$ cat src/rtl/lp805x_exit_mon_if.sv
// Port-0 observation and verdict signals between the lp805x core side and the exit monitor.
// Latency: none, wiring only; no backpressure because P0 is a level that is sampled every cycle.
interface lp805x_exit_mon_if #(
    parameter int CNT_W = 32
);
    logic [7:0]       p0_i;
    logic             clear_i;
    logic             done_o;
    logic             pass_o;
    logic             timeout_o;
    logic [7:0]       code_o;
    logic [CNT_W-1:0] cycles_o;

    modport master (
        output p0_i, clear_i,
        input  done_o, pass_o, timeout_o, code_o, cycles_o
    );

    modport slave (
        input  p0_i, clear_i,
        output done_o, pass_o, timeout_o, code_o, cycles_o
    );
endinterface

$ cat src/rtl/lp805x_exit_mon.sv
// Qualifies P0 exit codes from self-checking programs into a sticky pass/fail/timeout verdict plus a cycle count.
// Latency: verdict STABLE+1 edges after a P0 change; no backpressure, P0 is sampled every cycle.
module lp805x_exit_mon #(
    parameter logic [7:0] PASS_CODE   = 8'h7F,
    parameter logic [7:0] IDLE_CODE   = 8'hFF,
    parameter int         STABLE      = 2,
    parameter int         CNT_W       = 32,
    parameter int         TIMEOUT_CYC = 0
) (
    input  logic              wb_clk_i,
    input  logic              wb_rst_i,
    lp805x_exit_mon_if.slave  mon
);
    localparam logic [1:0] S_RUN  = 2'd0;
    localparam logic [1:0] S_PASS = 2'd1;
    localparam logic [1:0] S_FAIL = 2'd2;
    localparam logic [1:0] S_TOUT = 2'd3;

    localparam logic [3:0]       STAB_MAX  = 4'(STABLE);
    localparam logic [CNT_W-1:0] CYC_MAX   = '1;
    localparam logic [CNT_W-1:0] TOUT_LAST = CNT_W'(TIMEOUT_CYC - 1);
    localparam bit               TOUT_EN   = (TIMEOUT_CYC != 0);

    logic [1:0]       state;
    logic [7:0]       p0_q;
    logic [7:0]       cand;
    logic [3:0]       stab;
    logic [CNT_W-1:0] cycles;
    logic             done;
    logic             pass;
    logic             tout;
    logic [7:0]       code;

    logic [7:0] cand_nx;
    logic [3:0] stab_nx;
    logic       accept;
    logic       tout_hit;

    // Acceptance looks at the tracker value being written this edge, so a stable
    // value is declared on the same edge its count reaches STABLE.
    always_comb begin
        cand_nx = p0_q;
        stab_nx = 4'd1;
        if (p0_q == cand) begin
            cand_nx = cand;
            stab_nx = (stab == STAB_MAX) ? stab : stab + 4'd1;
        end
    end

    assign accept   = (state == S_RUN) && (cand_nx != IDLE_CODE) && (stab_nx == STAB_MAX);
    assign tout_hit = TOUT_EN && (state == S_RUN) && (cycles == TOUT_LAST);

    always_ff @(posedge wb_clk_i or posedge wb_rst_i) begin
        if (wb_rst_i) begin
            state  <= S_RUN;
            p0_q   <= IDLE_CODE;
            cand   <= IDLE_CODE;
            stab   <= 4'd0;
            cycles <= '0;
            done   <= 1'b0;
            pass   <= 1'b0;
            tout   <= 1'b0;
            code   <= 8'h00;
        end else begin
            p0_q <= mon.p0_i;
            if (mon.clear_i) begin
                state  <= S_RUN;
                cand   <= IDLE_CODE;
                stab   <= 4'd0;
                cycles <= '0;
                done   <= 1'b0;
                pass   <= 1'b0;
                tout   <= 1'b0;
                code   <= 8'h00;
            end else if (state == S_RUN) begin
                cand <= cand_nx;
                stab <= stab_nx;
                if (cycles != CYC_MAX) begin
                    cycles <= cycles + 1'b1;
                end
                if (accept) begin
                    state <= (cand_nx == PASS_CODE) ? S_PASS : S_FAIL;
                    code  <= cand_nx;
                    done  <= 1'b1;
                    pass  <= (cand_nx == PASS_CODE);
                end else if (tout_hit) begin
                    state <= S_TOUT;
                    code  <= p0_q;
                    done  <= 1'b1;
                    tout  <= 1'b1;
                    pass  <= 1'b0;
                end
            end
        end
    end

    assign mon.done_o    = done;
    assign mon.pass_o    = pass;
    assign mon.timeout_o = tout;
    assign mon.code_o    = code;
    assign mon.cycles_o  = cycles;
endmodule

$ cat src/flat_wrapper.sv
// flat-port wrapper written by rule: the top's interface ports become plain ports
module lp805x_exit_mon_flat 
#(
    parameter logic [7:0] PASS_CODE   = 8'h7F,
    parameter logic [7:0] IDLE_CODE   = 8'hFF,
    parameter int         STABLE      = 2,
    parameter int         CNT_W       = 32,
    parameter int         TIMEOUT_CYC = 0
)
  (wb_clk_i, wb_rst_i, mon_p0_i, mon_clear_i, mon_done_o, mon_pass_o, mon_timeout_o, mon_code_o, mon_cycles_o);
  lp805x_exit_mon_if #(.CNT_W(CNT_W)) mon_i ();
  input  logic wb_clk_i;
  input  logic wb_rst_i;
  input wire logic [$bits(mon_i.p0_i)-1:0] mon_p0_i;
  input wire logic [$bits(mon_i.clear_i)-1:0] mon_clear_i;
  output wire logic [$bits(mon_i.done_o)-1:0] mon_done_o;
  output wire logic [$bits(mon_i.pass_o)-1:0] mon_pass_o;
  output wire logic [$bits(mon_i.timeout_o)-1:0] mon_timeout_o;
  output wire logic [$bits(mon_i.code_o)-1:0] mon_code_o;
  output wire logic [$bits(mon_i.cycles_o)-1:0] mon_cycles_o;
  assign mon_i.p0_i = mon_p0_i;
  assign mon_i.clear_i = mon_clear_i;
  assign mon_done_o = mon_i.done_o;
  assign mon_pass_o = mon_i.pass_o;
  assign mon_timeout_o = mon_i.timeout_o;
  assign mon_code_o = mon_i.code_o;
  assign mon_cycles_o = mon_i.cycles_o;
  lp805x_exit_mon #(.PASS_CODE(PASS_CODE), .IDLE_CODE(IDLE_CODE), .STABLE(STABLE), .CNT_W(CNT_W), .TIMEOUT_CYC(TIMEOUT_CYC)) u_core (.wb_clk_i(wb_clk_i), .wb_rst_i(wb_rst_i), .mon(mon_i));
endmodule
$ cat config.mk
export PLATFORM = asap7
export DESIGN_NAME = lp805x_exit_mon_flat
export DESIGN_NICKNAME = d
export VERILOG_FILES = /design/src/rtl/lp805x_exit_mon_if.sv /design/src/rtl/lp805x_exit_mon.sv /design/src/flat_wrapper.sv
export SDC_FILE = /design/constraint.sdc
export NUM_CORES = 1
export LEC_CHECK = 0
export BUFFER_PORTS_ARGS = -buffer_cell BUFx2_ASAP7_75t_R
export CAP_MARGIN = 20
export CORE_MARGIN = 0.75
export CORE_UTILIZATION = 47
export CORNER = WC
export CTS_BUF_LIST = BUFx16f_ASAP7_75t_R
export DETAILED_ROUTE_END_ITERATION = 6
export PLACE_DENSITY_LB_ADDON = 0.08
export REMOVE_ABC_BUFFERS = 1
export SYNTH_ARGS = -nofsm -noshare
export SYNTH_HDL_FRONTEND = slang
export SYNTH_SLANG_ARGS = --single-unit
$ cat constraint.sdc
# times in ps, capacitances in fF
create_clock -name wb_clk_i -period 740 [get_ports wb_clk_i]
set_clock_uncertainty 15 [all_clocks]
set_input_delay 148 -clock wb_clk_i [delete_from_list [all_inputs] [get_ports wb_clk_i]]
set_output_delay 148 -clock wb_clk_i [all_outputs]
set_load 0.5 [all_outputs]
Word level (Yosys, flattened, before mapping)
Index checks and enable logic that the tools add are counted.

Register bits after elaboration: 65. Input bits: 11. Logic and storage cells: 49.

Add/sub/neg operators: 2. Eq/ne operators: 6. Multiplexer cells: 24. Reductions and logical operators: 8.

Operators with widths (count): 32-bit two-way mux (3); 8-bit two-way mux (6); 32-bit by 1-bit adder with 32-bit output, second input constant (1); 32-bit inequality test, second input constant (1); 4-bit two-way mux (4); 4-bit by 2-bit == test with 1-bit output, second input constant (2); 8-bit by 7-bit == test with 1-bit output, second input constant (1); 8-bit == test (1); 2-bit two-way mux (4); 8-bit inequality test, second input constant (1); 1-bit two-way mux (7); 2-bit nonzero test (3); 4-bit by 1-bit adder with 4-bit output, second input constant (1); 2-bit AND reduction (2); 1-bit logical AND (2); 2-bit zero test (1).

Depth between registers and ports, before layout
Gate-level depths: netlist of the first run.

Depth in word-level cells: 8. Mapped depth: 8. Depth with buffers taken out: 6.

Least setup slack after synthesis of the first run
No wires, ideal clock.

Kind: flip-flop to flip-flop. Start: register u_core.cycles[2], in the netlist u_core.mon.cycles_o[2]. End: register u_core.cycles[3], in the netlist u_core.mon.cycles_o[3]. Library setup time: 40.8 ps. Arrival: 519.4 ps. Data required time: 684.2 ps. Slack: 164.8 ps. Cell stages (with the launch flop): 9. Buffers on the path: 2. Period minus slack after synthesis: 575.2 ps. Path through: DFFASRHQNx1 -> OR4x1 -> OR2x2 -> BUFx6f -> OR3x1 -> OR3x2 -> BUFx6f -> OA211x2 -> OAI22x1.

Word-level cells in the longest chain between the ends: 4. Elaborated cells on any way between the ends: 7. Classes of those cells: add/sub: 1; eq/ne: 1; mux: 3; reduce/logical: 2.

Ends and longest elaborated chain: from (decl) (line lp805x_exit_mon.sv:28) `logic [CNT_W-1:0] cycles;`; from (signal assigned) (line lp805x_exit_mon.sv:79) `cycles <= cycles + 1'b1;`; 32-bit by 1-bit adder with 32-bit output (line lp805x_exit_mon.sv:79); 32-bit two-way mux (line lp805x_exit_mon.sv:78) `if (cycles != CYC_MAX) begin`; 32-bit two-way mux (line lp805x_exit_mon.sv:75) `end else if (state == S_RUN) begin`; 32-bit two-way mux (line lp805x_exit_mon.sv:66) `if (mon.clear_i) begin`.

Several ways; a longest one is shown, not always the timed one. The select of a mux whose other input is x is not followed. A chain may end at the register's enable or synchronous reset.

Worst setup path after layout of the first run
Start: register u_core.cycles[2], in the netlist u_core.mon.cycles_o[2]. End: register u_core.cycles[26], in the netlist u_core.mon.cycles_o[26].

The elaborated chain is that of the path after synthesis.

==> results_tabular.tex, run 1 <==
\begin{tabular}{lr}
\hline
Metric & Value \\
\hline
\multicolumn{2}{l}{\textbf{Floorplan}} \\
Core outline area & 106 µm² \\
Floorplan die width & 11.9 µm \\
IO Count & 54 \\
Initial Utilization & 47.7\% \\
Vertical die dimension & 11.9 µm \\
Number of placement rows & 38 \\
Area enclosed by the die boundary & 141 µm² \\
\multicolumn{2}{l}{\textbf{Hold path}} \\
Hold crit path type & primary input to flip-flop \\
\multicolumn{2}{l}{\textbf{Pwr}} \\
Proportion of power drawn by the clock network & 60.3\% \\
Switching fraction of total power & 26.9\% \\
Sequential group share of total power & 31.7\% \\
Net switching power & 45.8 µW \\
Int Power & 124 µW \\
Static leakage & 0.639 µW \\
Maximum resistive drop on vdd & 1270 µV \\
Power density over cell area & 2800 nW/µm² \\
Part of the total power dissipated in combinational logic & 8.1\% \\
\multicolumn{2}{l}{\textbf{Setup path}} \\
Worst path bufs/invs & 0 \\
Worst-path cell with the longest stage delay & DFFASRHQNx1\_ASAP7\_75t\_R \\
Critical path data arrival time & 672 ps \\
Ordered list of cells on the worst path & OR4x1, OR2x2, OR3x1, OR3x2, NAND2x1, AO221x1 \\
Worst path max stage delay & 120 ps \\
Kind of start point of the critical path & flip-flop \\
Critical Path End Type & flip-flop \\
Required time of the critical path & 754 ps \\
Critical Setup Path Class & flip-flop to flip-flop \\
Critical path fanouts, max & 18 \\
CP top delay family & simple AND/OR/NAND/NOR gates \\
\multicolumn{2}{l}{\textbf{Yosys}} \\
XOR/XNOR Fraction of Synth Area & 3.50\% \\
Commonest register cell after synthesis & DFFASRHQNx1\_ASAP7\_75t\_R \\
Gate count of the mapped netlist & 346 \\
Count of synthesis-stage warnings from yosys & 1 \\
Adder and majority cell fraction of the synthesized area & 0\% \\
Count of cell types in the netlist & 34 \\
Avg Synthesized Cell Area & 0.146 µm² \\
Simple-gate portion of the synthesized area & 20.8\% \\
Post-synthesis compound-gate area fraction & 19.7\% \\
Sequential-to-total area share from yosys stat & 47.3\% \\
Dominant combinational cell family by area after synthesis & simple AND/OR/NAND/NOR gates \\
Async SR Flop Fraction & 100\% \\
Mapped cell area & 50.4 µm² \\
Post-synthesis register bit count & 63 \\
\multicolumn{2}{l}{\textbf{Route}} \\
Detailed Route WL & 992 µm \\
Avg WL per Cell & 1.88 µm \\
Via density per instance & 6.83 \\
Initial drt markers & 88 \\
Vias after detailed routing & 3,611 \\
Number of iterations in the first detailed-routing pass & 4 \\
Post-detailed-route DRC marker count & 0 \\
Post-route ant nets & 0 \\
\multicolumn{2}{l}{\textbf{Clocking}} \\
Number of buffers created by CTS & 9 \\
Clk Latency, worst-skew pair & 66 ps \\
Master cell of the clock root buffer & BUFx16f\_ASAP7\_75t\_R \\
Clk sinks & 63 \\
Setup bufs post-CTS & 0 \\
Htree depth & 3 \\
Clock Path Buffers & 2 \\
Post-cts sizing count & 0 \\
Clock tree from TritonCTS & built \\
Hold buffer count at CTS & 0 \\
Post-CTS clock slew at the launch and capture registers of the worst setup and hold paths & 15 ps \\
\multicolumn{2}{l}{\textbf{Final layout}} \\
Layout fillers & 595 \\
Signed area change from the synthesized netlist to the final layout & 20.4\% \\
Post-route cell area & 60.7 µm² \\
Count of inserted antenna diode cells & 0 \\
Number of nets in the layout & 459 \\
Core Util, Final & 57.4\% \\
Fin cells & 529 \\
Share of post-route cells with drive strength above 1 & 28.5\% \\
\multicolumn{2}{l}{\textbf{Global route}} \\
Total track usage & 9.06\% \\
Wire length of the first global-routing pass & 1620 µm \\
Via count of the first global-routing pass & 3,394 \\
Largest net degree at the start of global routing & 36 \\
Total congestion overflow after global routing & 0 \\
\multicolumn{2}{l}{\textbf{Placement}} \\
GPL Wtd Cong & 0.577 \\
DP Area & 57.4 µm² \\
Post-placement worst setup slack & 91.3 ps \\
Count of buffers inserted at the top-level ports & 52 \\
Placed cell count & 513 \\
Half-perimeter wire length of the detailed placement result & 713 µm \\
\multicolumn{2}{l}{\textbf{Run}} \\
Max\_cap viols & 0 \\
\multicolumn{2}{l}{\textbf{STA}} \\
Setup repair after global routing missed its margin & no \\
Fmax & 1520 MHz \\
Total Negative Setup Slacks & 0 ps \\
Worst Max-Slew Pin Slew & 180 ps \\
Max-slew headroom at the worst pin & 43.9\% \\
Ratio of final minimum period to clock period & 88.9\% \\
Post-route worst setup slack & 82.0 ps \\
Number of slew-limit violations in the final report & 0 \\
Shortest period the worst path allows & 658 ps \\
Setup violators final & 0 \\
Number of endpoints with negative hold slack in the final report & 0 \\
\multicolumn{2}{l}{\textbf{Status}} \\
Outcome & finished, final reports clean \\
\hline
\end{tabular}
==> cells in the final DEF (no fill, tap or decap), types with 3 or more instances in the layout <==
master | Yosys | final
AOI21x1_ASAP7_75t_R | 7 | 7
TIEHIx1_ASAP7_75t_R | 1 | 63
AO32x1_ASAP7_75t_R | 4 | 4
BUFx2_ASAP7_75t_R | 22 | 53
NAND2x1_ASAP7_75t_R | 17 | 17
AND4x1_ASAP7_75t_R | 6 | 6
OA21x2_ASAP7_75t_R | 5 | 5
OR4x1_ASAP7_75t_R | 15 | 15
AND5x1_ASAP7_75t_R | 3 | 3
OA211x2_ASAP7_75t_R | 21 | 21
INVx2_ASAP7_75t_R | 0 | 5
DFFASRHQNx1_ASAP7_75t_R | 63 | 63
OR2x2_ASAP7_75t_R | 7 | 7
XNOR2x2_ASAP7_75t_R | 9 | 9
OAI21x1_ASAP7_75t_R | 7 | 7
AO221x1_ASAP7_75t_R | 7 | 7
OR3x1_ASAP7_75t_R | 18 | 18
AO21x1_ASAP7_75t_R | 9 | 9
INVx1_ASAP7_75t_R | 53 | 53
BUFx16f_ASAP7_75t_R | 0 | 9
AND2x2_ASAP7_75t_R | 12 | 12
OR5x1_ASAP7_75t_R | 5 | 5
OAI22x1_ASAP7_75t_R | 9 | 9
AND3x1_ASAP7_75t_R | 13 | 13
NOR2x1_ASAP7_75t_R | 11 | 11
AOI22x1_ASAP7_75t_R | 9 | 9
==> cell usage after synthesis (2+ instances only) <==
library cell | n | share of area [%]
OA211x2_ASAP7_75t_R | 21 | 4.9
NAND2x1_ASAP7_75t_R | 17 | 2.9
DFFASRHQNx1_ASAP7_75t_R | 63 | 47
OR5x1_ASAP7_75t_R | 5 | 1.2
NOR2x1_ASAP7_75t_R | 11 | 1.9
AOI21x1_ASAP7_75t_R | 7 | 1.6
OR4x1_ASAP7_75t_R | 15 | 3.0
AND3x1_ASAP7_75t_R | 13 | 2.3
BUFx2_ASAP7_75t_R | 22 | 3.2
OR2x2_ASAP7_75t_R | 7 | 1.2
OA21x2_ASAP7_75t_R | 5 | 1.0
OR3x1_ASAP7_75t_R | 18 | 3.1
NOR3x1_ASAP7_75t_R | 2 | 0.64
AOI22x1_ASAP7_75t_R | 9 | 2.6
AO32x1_ASAP7_75t_R | 4 | 0.92
XOR2x2_ASAP7_75t_R | 2 | 0.64
AND4x1_ASAP7_75t_R | 6 | 1.2
AND5x1_ASAP7_75t_R | 3 | 0.69
OAI21x1_ASAP7_75t_R | 7 | 1.6
OAI22x1_ASAP7_75t_R | 9 | 2.6
XNOR2x2_ASAP7_75t_R | 9 | 2.9
AO21x1_ASAP7_75t_R | 9 | 1.6
INVx1_ASAP7_75t_R | 53 | 4.6
AND2x2_ASAP7_75t_R | 12 | 2.1
BUFx6f_ASAP7_75t_R | 2 | 0.58
AO221x1_ASAP7_75t_R | 7 | 2.0
==> per-stage QoR <==
stage               hold WS, ps  total power, µW
floorplan                  67.7             64.9
global placement           70.5             68.3
detailed placement         72.0             68.4
CTS                        69.9              171
global route               68.7              175
finish                     70.6              170
==> path summary, 6_finish.rpt <==
path	end	slack, ps	cells after the start	start
min	u_core.p0_q[2]	71	1	mon_p0_i[2]
max	u_core.mon.cycles_o[26]	82	6	u_core.mon.cycles_o[2]
max reg2reg	u_core.mon.cycles_o[26]	82	6	u_core.mon.cycles_o[2]
min in group asynchronous	u_core.mon.cycles_o[6]	106	2	wb_rst_i
max in group asynchronous	u_core.p0_q[7]	441	3	wb_rst_i
min reg2reg	u_core.cand[5]	72	1	u_core.cand[5]
==> kinds of logic (layout without fill, tap and decap cells) <==
logic type / count (synthesis) / in the layout
AOI/OAI and AO/OA: 81 / 81
xor gates and xnor gates: 11 / 11
buffers and inverters: 78 / 123
DFF: 63 / 63
other: 2 / 64
and+or+nand+nor: 111 / 111
==> sequential cells by signal, summed over array words and instances, names as in the netlist <==
register	cells
u_core.mon.cycles_o	32
u_core.cand	8
u_core.mon.code_o	8
u_core.p0_q	8
u_core.stab	4
u_core.state	2
u_core.mon.done_o	1
==> per-layer routing <==
layer	wire length, µm	GRT usage, %	part of all wire (%)
M4	69	2.76	7.0
M2	379	20.6	38
M3	515	18.6	52
M7	0	0	0
M6	0	0	0
M5	28	2.59	2.8
==> area by class of cell <==
| class | count | area [µm²] | area share (%) |
|---|---|---|---|
| flip-flops and latches | 63 | 23.9 | 39.3 |
| multi-input cells | 203 | 22.2 | 36.5 |
| repair buffers | 54 | 4.01 | 6.60 |
| clock buffers | 9 | 2.89 | 4.75 |
| tie cells | 64 | 2.80 | 4.61 |
| inverters | 53 | 2.35 | 3.87 |
| well taps | 76 | 2.22 | 3.65 |
| clock inverters | 7 | 0.408 | 0.672 |
==> power by group through the flow <==
stage	combinational [µW]	clock (µW)	sequential, µW
2_1_floorplan	10.5	0	54.4
3_3_place_gp	13.7	0	54.6
3_5_place_dp	13.7	0	54.7
4_1_cts	13.7	103	53.9
5_1_grt	14.7	106	54.0
6_report	13.7	103	53.9
Note: power is estimated with default switching activity, not from simulation.
==> run 2, diff against run 1 <==
CORE_ASPECT_RATIO = 1.2   (was not set)
MAX_ROUTING_LAYER = M5   (was not set)
==> results_tabular.tex, run 2 (synthesized netlist as in run 1, its figures left out) <==
\begin{tabular}{lr}
\hline
Metric & Value \\
\hline
\multicolumn{2}{l}{\textbf{Route}} \\
Avg WL per Cell & 1.86 µm \\
Number of iterations in the first detailed-routing pass & 4 \\
Post-route ant nets & 0 \\
M2 Wirelength & 361 µm \\
Top Layer Used & M5 \\
Post-detailed-route DRC marker count & 0 \\
Detailed Route WL & 997 µm \\
Vias after detailed routing & 3,661 \\
Initial drt markers & 107 \\
M3 routed wirelength & 528 µm \\
Via density per instance & 6.84 \\
Routed wl M4 & 65 µm \\
\multicolumn{2}{l}{\textbf{Pwr}} \\
Power density over cell area & 2830 nW/µm² \\
Static leakage & 0.639 µW \\
Maximum resistive drop on vdd & 1350 µV \\
\multicolumn{2}{l}{\textbf{STA}} \\
Minimum hold slack & 69.6 ps \\
Setup repair after global routing missed its margin & no \\
Shortest period the worst path allows & 657 ps \\
Worst Max-Slew Pin Slew & 235 ps \\
Total Negative Setup Slacks & 0 ps \\
Setup violators final & 0 \\
Fmax & 1520 MHz \\
Number of slew-limit violations in the final report & 0 \\
Ratio of final minimum period to clock period & 88.8\% \\
Max-slew headroom at the worst pin & 26.7\% \\
Number of endpoints with negative hold slack in the final report & 0 \\
\multicolumn{2}{l}{\textbf{Placement}} \\
Count of buffers inserted at the top-level ports & 52 \\
GPL Wtd Cong & 0.626 \\
Half-perimeter wire length of the detailed placement result & 716 µm \\
\multicolumn{2}{l}{\textbf{Final layout}} \\
Count of inserted antenna diode cells & 0 \\
Number of nets in the layout & 459 \\
Signed area change from the synthesized netlist to the final layout & 20.8\% \\
Highest-count cells in the layout ignoring fill and taps & 63 x DFFASRHQNx1\_ASAP7\_75t\_R, 63 x TIEHIx1\_ASAP7\_75t\_R, 54 x INVx1\_ASAP7\_75t\_R, 54 x BUFx2\_ASAP7\_75t\_R, 21 x OA211x2\_ASAP7\_75t\_R \\
Share of post-route cells with drive strength above 1 & 28.3\% \\
Largest register FFs & 32 \\
\multicolumn{2}{l}{\textbf{Setup path}} \\
Critical path data arrival time & 672 ps \\
Critical Path End Type & flip-flop \\
Critical Setup Path Class & flip-flop to flip-flop \\
Worst path bufs/invs & 0 \\
Worst-path cell with the longest stage delay & DFFASRHQNx1\_ASAP7\_75t\_R \\
Critical path fanouts, max & 18 \\
Worst path max stage delay & 120 ps \\
CP top delay family & simple AND/OR/NAND/NOR gates \\
Kind of start point of the critical path & flip-flop \\
Ordered list of cells on the worst path & OR4x1, OR2x2, OR3x1, OR3x2, NAND2x1, AO221x1 \\
Required time of the critical path & 755 ps \\
\multicolumn{2}{l}{\textbf{Clocking}} \\
Setup bufs post-CTS & 0 \\
Number of buffers created by CTS & 9 \\
Clock tree from TritonCTS & built \\
Post-cts sizing count & 0 \\
Master cell of the clock root buffer & BUFx16f\_ASAP7\_75t\_R \\
Clk sinks & 63 \\
Clk Latency, worst-skew pair & 65 ps \\
Post-CTS clock slew at the launch and capture registers of the worst setup and hold paths & 15 ps \\
Clock Path Buffers & 2 \\
Htree depth & 3 \\
Hold buffer count at CTS & 0 \\
\multicolumn{2}{l}{\textbf{Floorplan}} \\
Number of placement rows & 41 \\
Vertical die dimension & 12.8 µm \\
Initial Utilization & 48.2\% \\
Core outline area & 105 µm² \\
Area enclosed by the die boundary & 141 µm² \\
Floorplan die width & 11.0 µm \\
IO Count & 54 \\
\multicolumn{2}{l}{\textbf{Global route}} \\
Wire length of the first global-routing pass & 1620 µm \\
Total congestion overflow after global routing & 0 \\
Via count of the first global-routing pass & 3,445 \\
Total track usage & 11.7\% \\
Largest net degree at the start of global routing & 47 \\
\multicolumn{2}{l}{\textbf{Run}} \\
Max\_cap viols & 0 \\
\multicolumn{2}{l}{\textbf{Status}} \\
Outcome & finished, final reports clean \\
\multicolumn{2}{l}{\textbf{Hold path}} \\
Hold crit path type & primary input to flip-flop \\
\hline
\end{tabular}
==> run 2: area by class of cell <==
class,count,area (µm²)
Clock buffer,9,2.89
Clock inverter,7,0.496
Fill cell,567,43.7
Inverter,53,2.35
Multi-Input combinational cell,203,22.2
Sequential cell,63,23.9
Tap cell,82,2.39
Tie cell,64,2.80
Timing Repair Buffer,54,3.94
==> run 2: per-layer routing <==
metal  GRT usage [%]  vias to the layer above
M6                 -                        0
M1                 -                     1346
M5              4.01                        0
M2              18.5                     2056
M4              2.06                       54
M7                 -                        -
M3              19.2                      205
==> run 2: through the flow <==
stage	power, µW	area (µm²)	util, %	instances	setup slack, ps
CTS	173	60.9	58.2	535	89.4
floorplan	64.9	51.2	-	383	150
finish	172	60.9	58.2	535	83.2
global route	177	60.9	58.2	535	68.7
global placement	68.2	57.5	55.0	519	98.2
detailed placement	68.3	57.5	55.0	519	91.0
==> run 2: worst paths after layout <==
check	start	endpoint	slack (ps)	cells after the start
hold / removal	mon_p0_i[3]	u_core.p0_q[3]	70	1
hold reg to reg	u_core.cand[4]	u_core.cand[4]	71	1
max in group asynchronous	wb_rst_i	u_core.mon.cycles_o[17]	418	3
min in group asynchronous	wb_rst_i	u_core.mon.code_o[5]	125	2
setup / recovery	u_core.mon.cycles_o[2]	u_core.mon.cycles_o[26]	83	6
setup reg to reg	u_core.mon.cycles_o[2]	u_core.mon.cycles_o[26]	83	6
==> run 2: worst reg2reg max path, stage delays in order, from the launching register on <==
cell and delay [ps]:
DFFASRHQNx1_ASAP7_75t_R 120, OR4x1_ASAP7_75t_R 88, OR2x2_ASAP7_75t_R 66, OR3x1_ASAP7_75t_R 74, OR3x2_ASAP7_75t_R 99, NAND2x1_ASAP7_75t_R 93, AO221x1_ASAP7_75t_R 68
==> run 2: where the power goes <==
part	internal (µW)	switching, µW
sequential	51.5	2.19
combinational	5.26	7.90
clock	67.9	36.9
==> run 3, diff against run 2 <==
BUFFER_PORTS_ARGS = -buffer_cell BUFx4_ASAP7_75t_R   (was -buffer_cell BUFx2_ASAP7_75t_R)
RECOVER_POWER = 50   (was not set)
==> results_tabular.tex, run 3 (synthesized netlist as in run 1, its figures left out) <==
\begin{tabular}{lr}
\hline
Metric & Value \\
\hline
\multicolumn{2}{l}{\textbf{Pwr}} \\
Power density over cell area & 2750 nW/µm² \\
Maximum resistive drop on vdd & 1240 µV \\
Static leakage & 0.722 µW \\
\multicolumn{2}{l}{\textbf{Clocking}} \\
Hold buffer count at CTS & 0 \\
Post-cts sizing count & 0 \\
Setup bufs post-CTS & 0 \\
Clk sinks & 63 \\
Htree depth & 3 \\
Clock Path Buffers & 2 \\
Clk Latency, worst-skew pair & 65 ps \\
Clock tree from TritonCTS & built \\
Post-CTS clock slew at the launch and capture registers of the worst setup and hold paths & 16 ps \\
Number of buffers created by CTS & 9 \\
Master cell of the clock root buffer & BUFx16f\_ASAP7\_75t\_R \\
\multicolumn{2}{l}{\textbf{Floorplan}} \\
Core outline area & 105 µm² \\
Number of placement rows & 41 \\
Area enclosed by the die boundary & 141 µm² \\
Vertical die dimension & 12.8 µm \\
Initial Utilization & 48.2\% \\
Floorplan die width & 11.0 µm \\
IO Count & 54 \\
\multicolumn{2}{l}{\textbf{Status}} \\
Outcome & finished with violations \\
Violated checks & slew limit \\
\multicolumn{2}{l}{\textbf{Setup path}} \\
Critical path fanouts, max & 18 \\
Critical path data arrival time & 673 ps \\
Critical Path End Type & flip-flop \\
Worst-path cell with the longest stage delay & DFFASRHQNx1\_ASAP7\_75t\_R \\
Number of cells on the critical path & 6 \\
Endpoint of the most critical register-to-register path & u\_core.mon.cycles\_o[20] \\
CP Launch Point & u\_core.mon.cycles\_o[2] \\
Endpoint of the worst setup timing path & u\_core.mon.cycles\_o[20] \\
Ordered list of cells on the worst path & OR4x1, OR2x2, OR3x1, OR3x2, NAND2x1, AO221x1 \\
Worst path max stage delay & 119 ps \\
CP top delay family & simple AND/OR/NAND/NOR gates \\
Worst path bufs/invs & 0 \\
Reg-to-reg setup timing slack & 82 ps \\
Reg-to-Reg Start & u\_core.mon.cycles\_o[2] \\
Required time of the critical path & 755 ps \\
Cell count of the worst reg-to-reg path & 6 \\
Critical Setup Path Class & flip-flop to flip-flop \\
Kind of start point of the critical path & flip-flop \\
\multicolumn{2}{l}{\textbf{Route}} \\
Via density per instance & 6.87 \\
Post-detailed-route DRC marker count & 0 \\
Detailed Route WL & 1010 µm \\
Initial drt markers & 152 \\
Post-route ant nets & 0 \\
Avg WL per Cell & 1.90 µm \\
Vias after detailed routing & 3,666 \\
M3 routed wirelength & 541 µm \\
Number of iterations in the first detailed-routing pass & 3 \\
M2 Wirelength & 369 µm \\
Routed wl M4 & 66 µm \\
\multicolumn{2}{l}{\textbf{Final layout}} \\
Signed area change from the synthesized netlist to the final layout & 23.5\% \\
Share of post-route cells with drive strength above 1 & 28.3\% \\
Count of inserted antenna diode cells & 0 \\
Number of nets in the layout & 459 \\
Fin cells & 534 \\
Largest register FFs & 32 \\
Post-route cell area & 62.3 µm² \\
Core Util, Final & 59.5\% \\
Highest-count cells in the layout ignoring fill and taps & 63 x DFFASRHQNx1\_ASAP7\_75t\_R, 63 x TIEHIx1\_ASAP7\_75t\_R, 53 x INVx1\_ASAP7\_75t\_R \\
\multicolumn{2}{l}{\textbf{Placement}} \\
Half-perimeter wire length of the detailed placement result & 712 µm \\
Placed cell count & 519 \\
Post-placement worst setup slack & 90.4 ps \\
Count of buffers inserted at the top-level ports & 52 \\
DP Area & 59.0 µm² \\
GPL Wtd Cong & 0.629 \\
\multicolumn{2}{l}{\textbf{Global route}} \\
GR Util M3 & 19.7\% \\
Grt peak-use layer & M3 \\
Total congestion overflow after global routing & 0 \\
Largest net degree at the start of global routing & 47 \\
GR Util M4 & 2.06\% \\
M2 track demand over resource in global routing & 19.1\% \\
Total track usage & 11.9\% \\
Wire length of the first global-routing pass & 1660 µm \\
Via count of the first global-routing pass & 3,457 \\
\multicolumn{2}{l}{\textbf{STA}} \\
Setup violators final & 0 \\
Number of slew-limit violations in the final report & 47 \\
Shortest period the worst path allows & 658 ps \\
Total Negative Setup Slacks & 0 ps \\
Number of endpoints with negative hold slack in the final report & 0 \\
Max-slew headroom at the worst pin & -112\% \\
Post-route worst setup slack & 81.6 ps \\
Fmax & 1520 MHz \\
Worst Max-Slew Pin Slew & 677 ps \\
Ratio of final minimum period to clock period & 89.0\% \\
Setup repair after global routing missed its margin & no \\
\multicolumn{2}{l}{\textbf{Hold path}} \\
Hold crit path type & flip-flop to flip-flop \\
\multicolumn{2}{l}{\textbf{Run}} \\
Max\_cap viols & 0 \\
\hline
\end{tabular}
-- run 3: changes by cell type in the layout (fill, tap and decap cells not counted) --
cell | previous run | this run
BUFx4_ASAP7_75t_R | 0 | 52
INVx1_ASAP7_75t_R | 54 | 53
BUFx2_ASAP7_75t_R | 54 | 2
INVx2_ASAP7_75t_R | 0 | 4
INVx4_ASAP7_75t_R | 1 | 0
INVx5_ASAP7_75t_R | 1 | 0
INVx3_ASAP7_75t_R | 4 | 2
-- run 3: how the worst min path moves through the flow --
| stage | startpoint | end | slack, ps | cells past startpoint |
|---|---|---|---|---|
| 5_1_grt | u_core.mon.cycles_o[9] | u_core.mon.cycles_o[9] | 75 | 1 |
| 4_1_cts | u_core.cand[6] | u_core.cand[6] | 72 | 1 |
| 3_5_place_dp | u_core.cand[2] | u_core.cand[2] | 72 | 1 |
| 3_3_place_gp | u_core.cand[0] | u_core.cand[0] | 71 | 1 |
| 6_report | u_core.cand[1] | u_core.cand[1] | 73 | 1 |
| 2_1_floorplan | u_core.mon.cycles_o[9] | u_core.mon.cycles_o[9] | 68 | 1 |
-- run 3: routing by layer --
| metal | share of wire [%] | up-vias |
|---|---|---|
| M7 | 0 | - |
| M6 | 0 | 0 |
| M5 | 3.6 | 0 |
| M4 | 6.5 | 49 |
| M3 | 53 | 201 |
| M2 | 36 | 2071 |
| M1 | - | 1345 |
-- run 3: report_power, final --
part           total (µW)  switching [µW]  internal, µW
Combinational        14.5            7.95          6.01
Clock                 103            35.8          66.9
Sequential           53.9            2.17          51.6
-- run 3: layout make-up --
| type | instances | area [µm²] |
|---|---|---|
| Multi-Input combinational cell | 203 | 22.2 |
| Sequential cell | 63 | 23.9 |
| Inverter | 53 | 2.32 |
| Tap cell | 82 | 2.39 |
| Timing Repair Buffer | 54 | 5.45 |
| Clock buffer | 9 | 2.89 |
| Fill cell | 574 | 42.3 |
| Tie cell | 64 | 2.80 |
| Clock inverter | 6 | 0.379 |
-- run 3: worst reg2reg max path: cells and delay by family, from the launching register on --
family | cells | stage delay (ps)
AOI/OAI and AO/OA | 1 | 68
DFF | 1 | 119
and+or+nand+nor | 5 | 421
-- run 3: stage by stage --
step	total power (µW)	hold WS, ps
4_1_cts	171	72.4
3_5_place_dp	69.1	71.6
2_1_floorplan	64.9	67.7
5_1_grt	175	75.1
6_report	171	72.9
3_3_place_gp	69.0	71.2
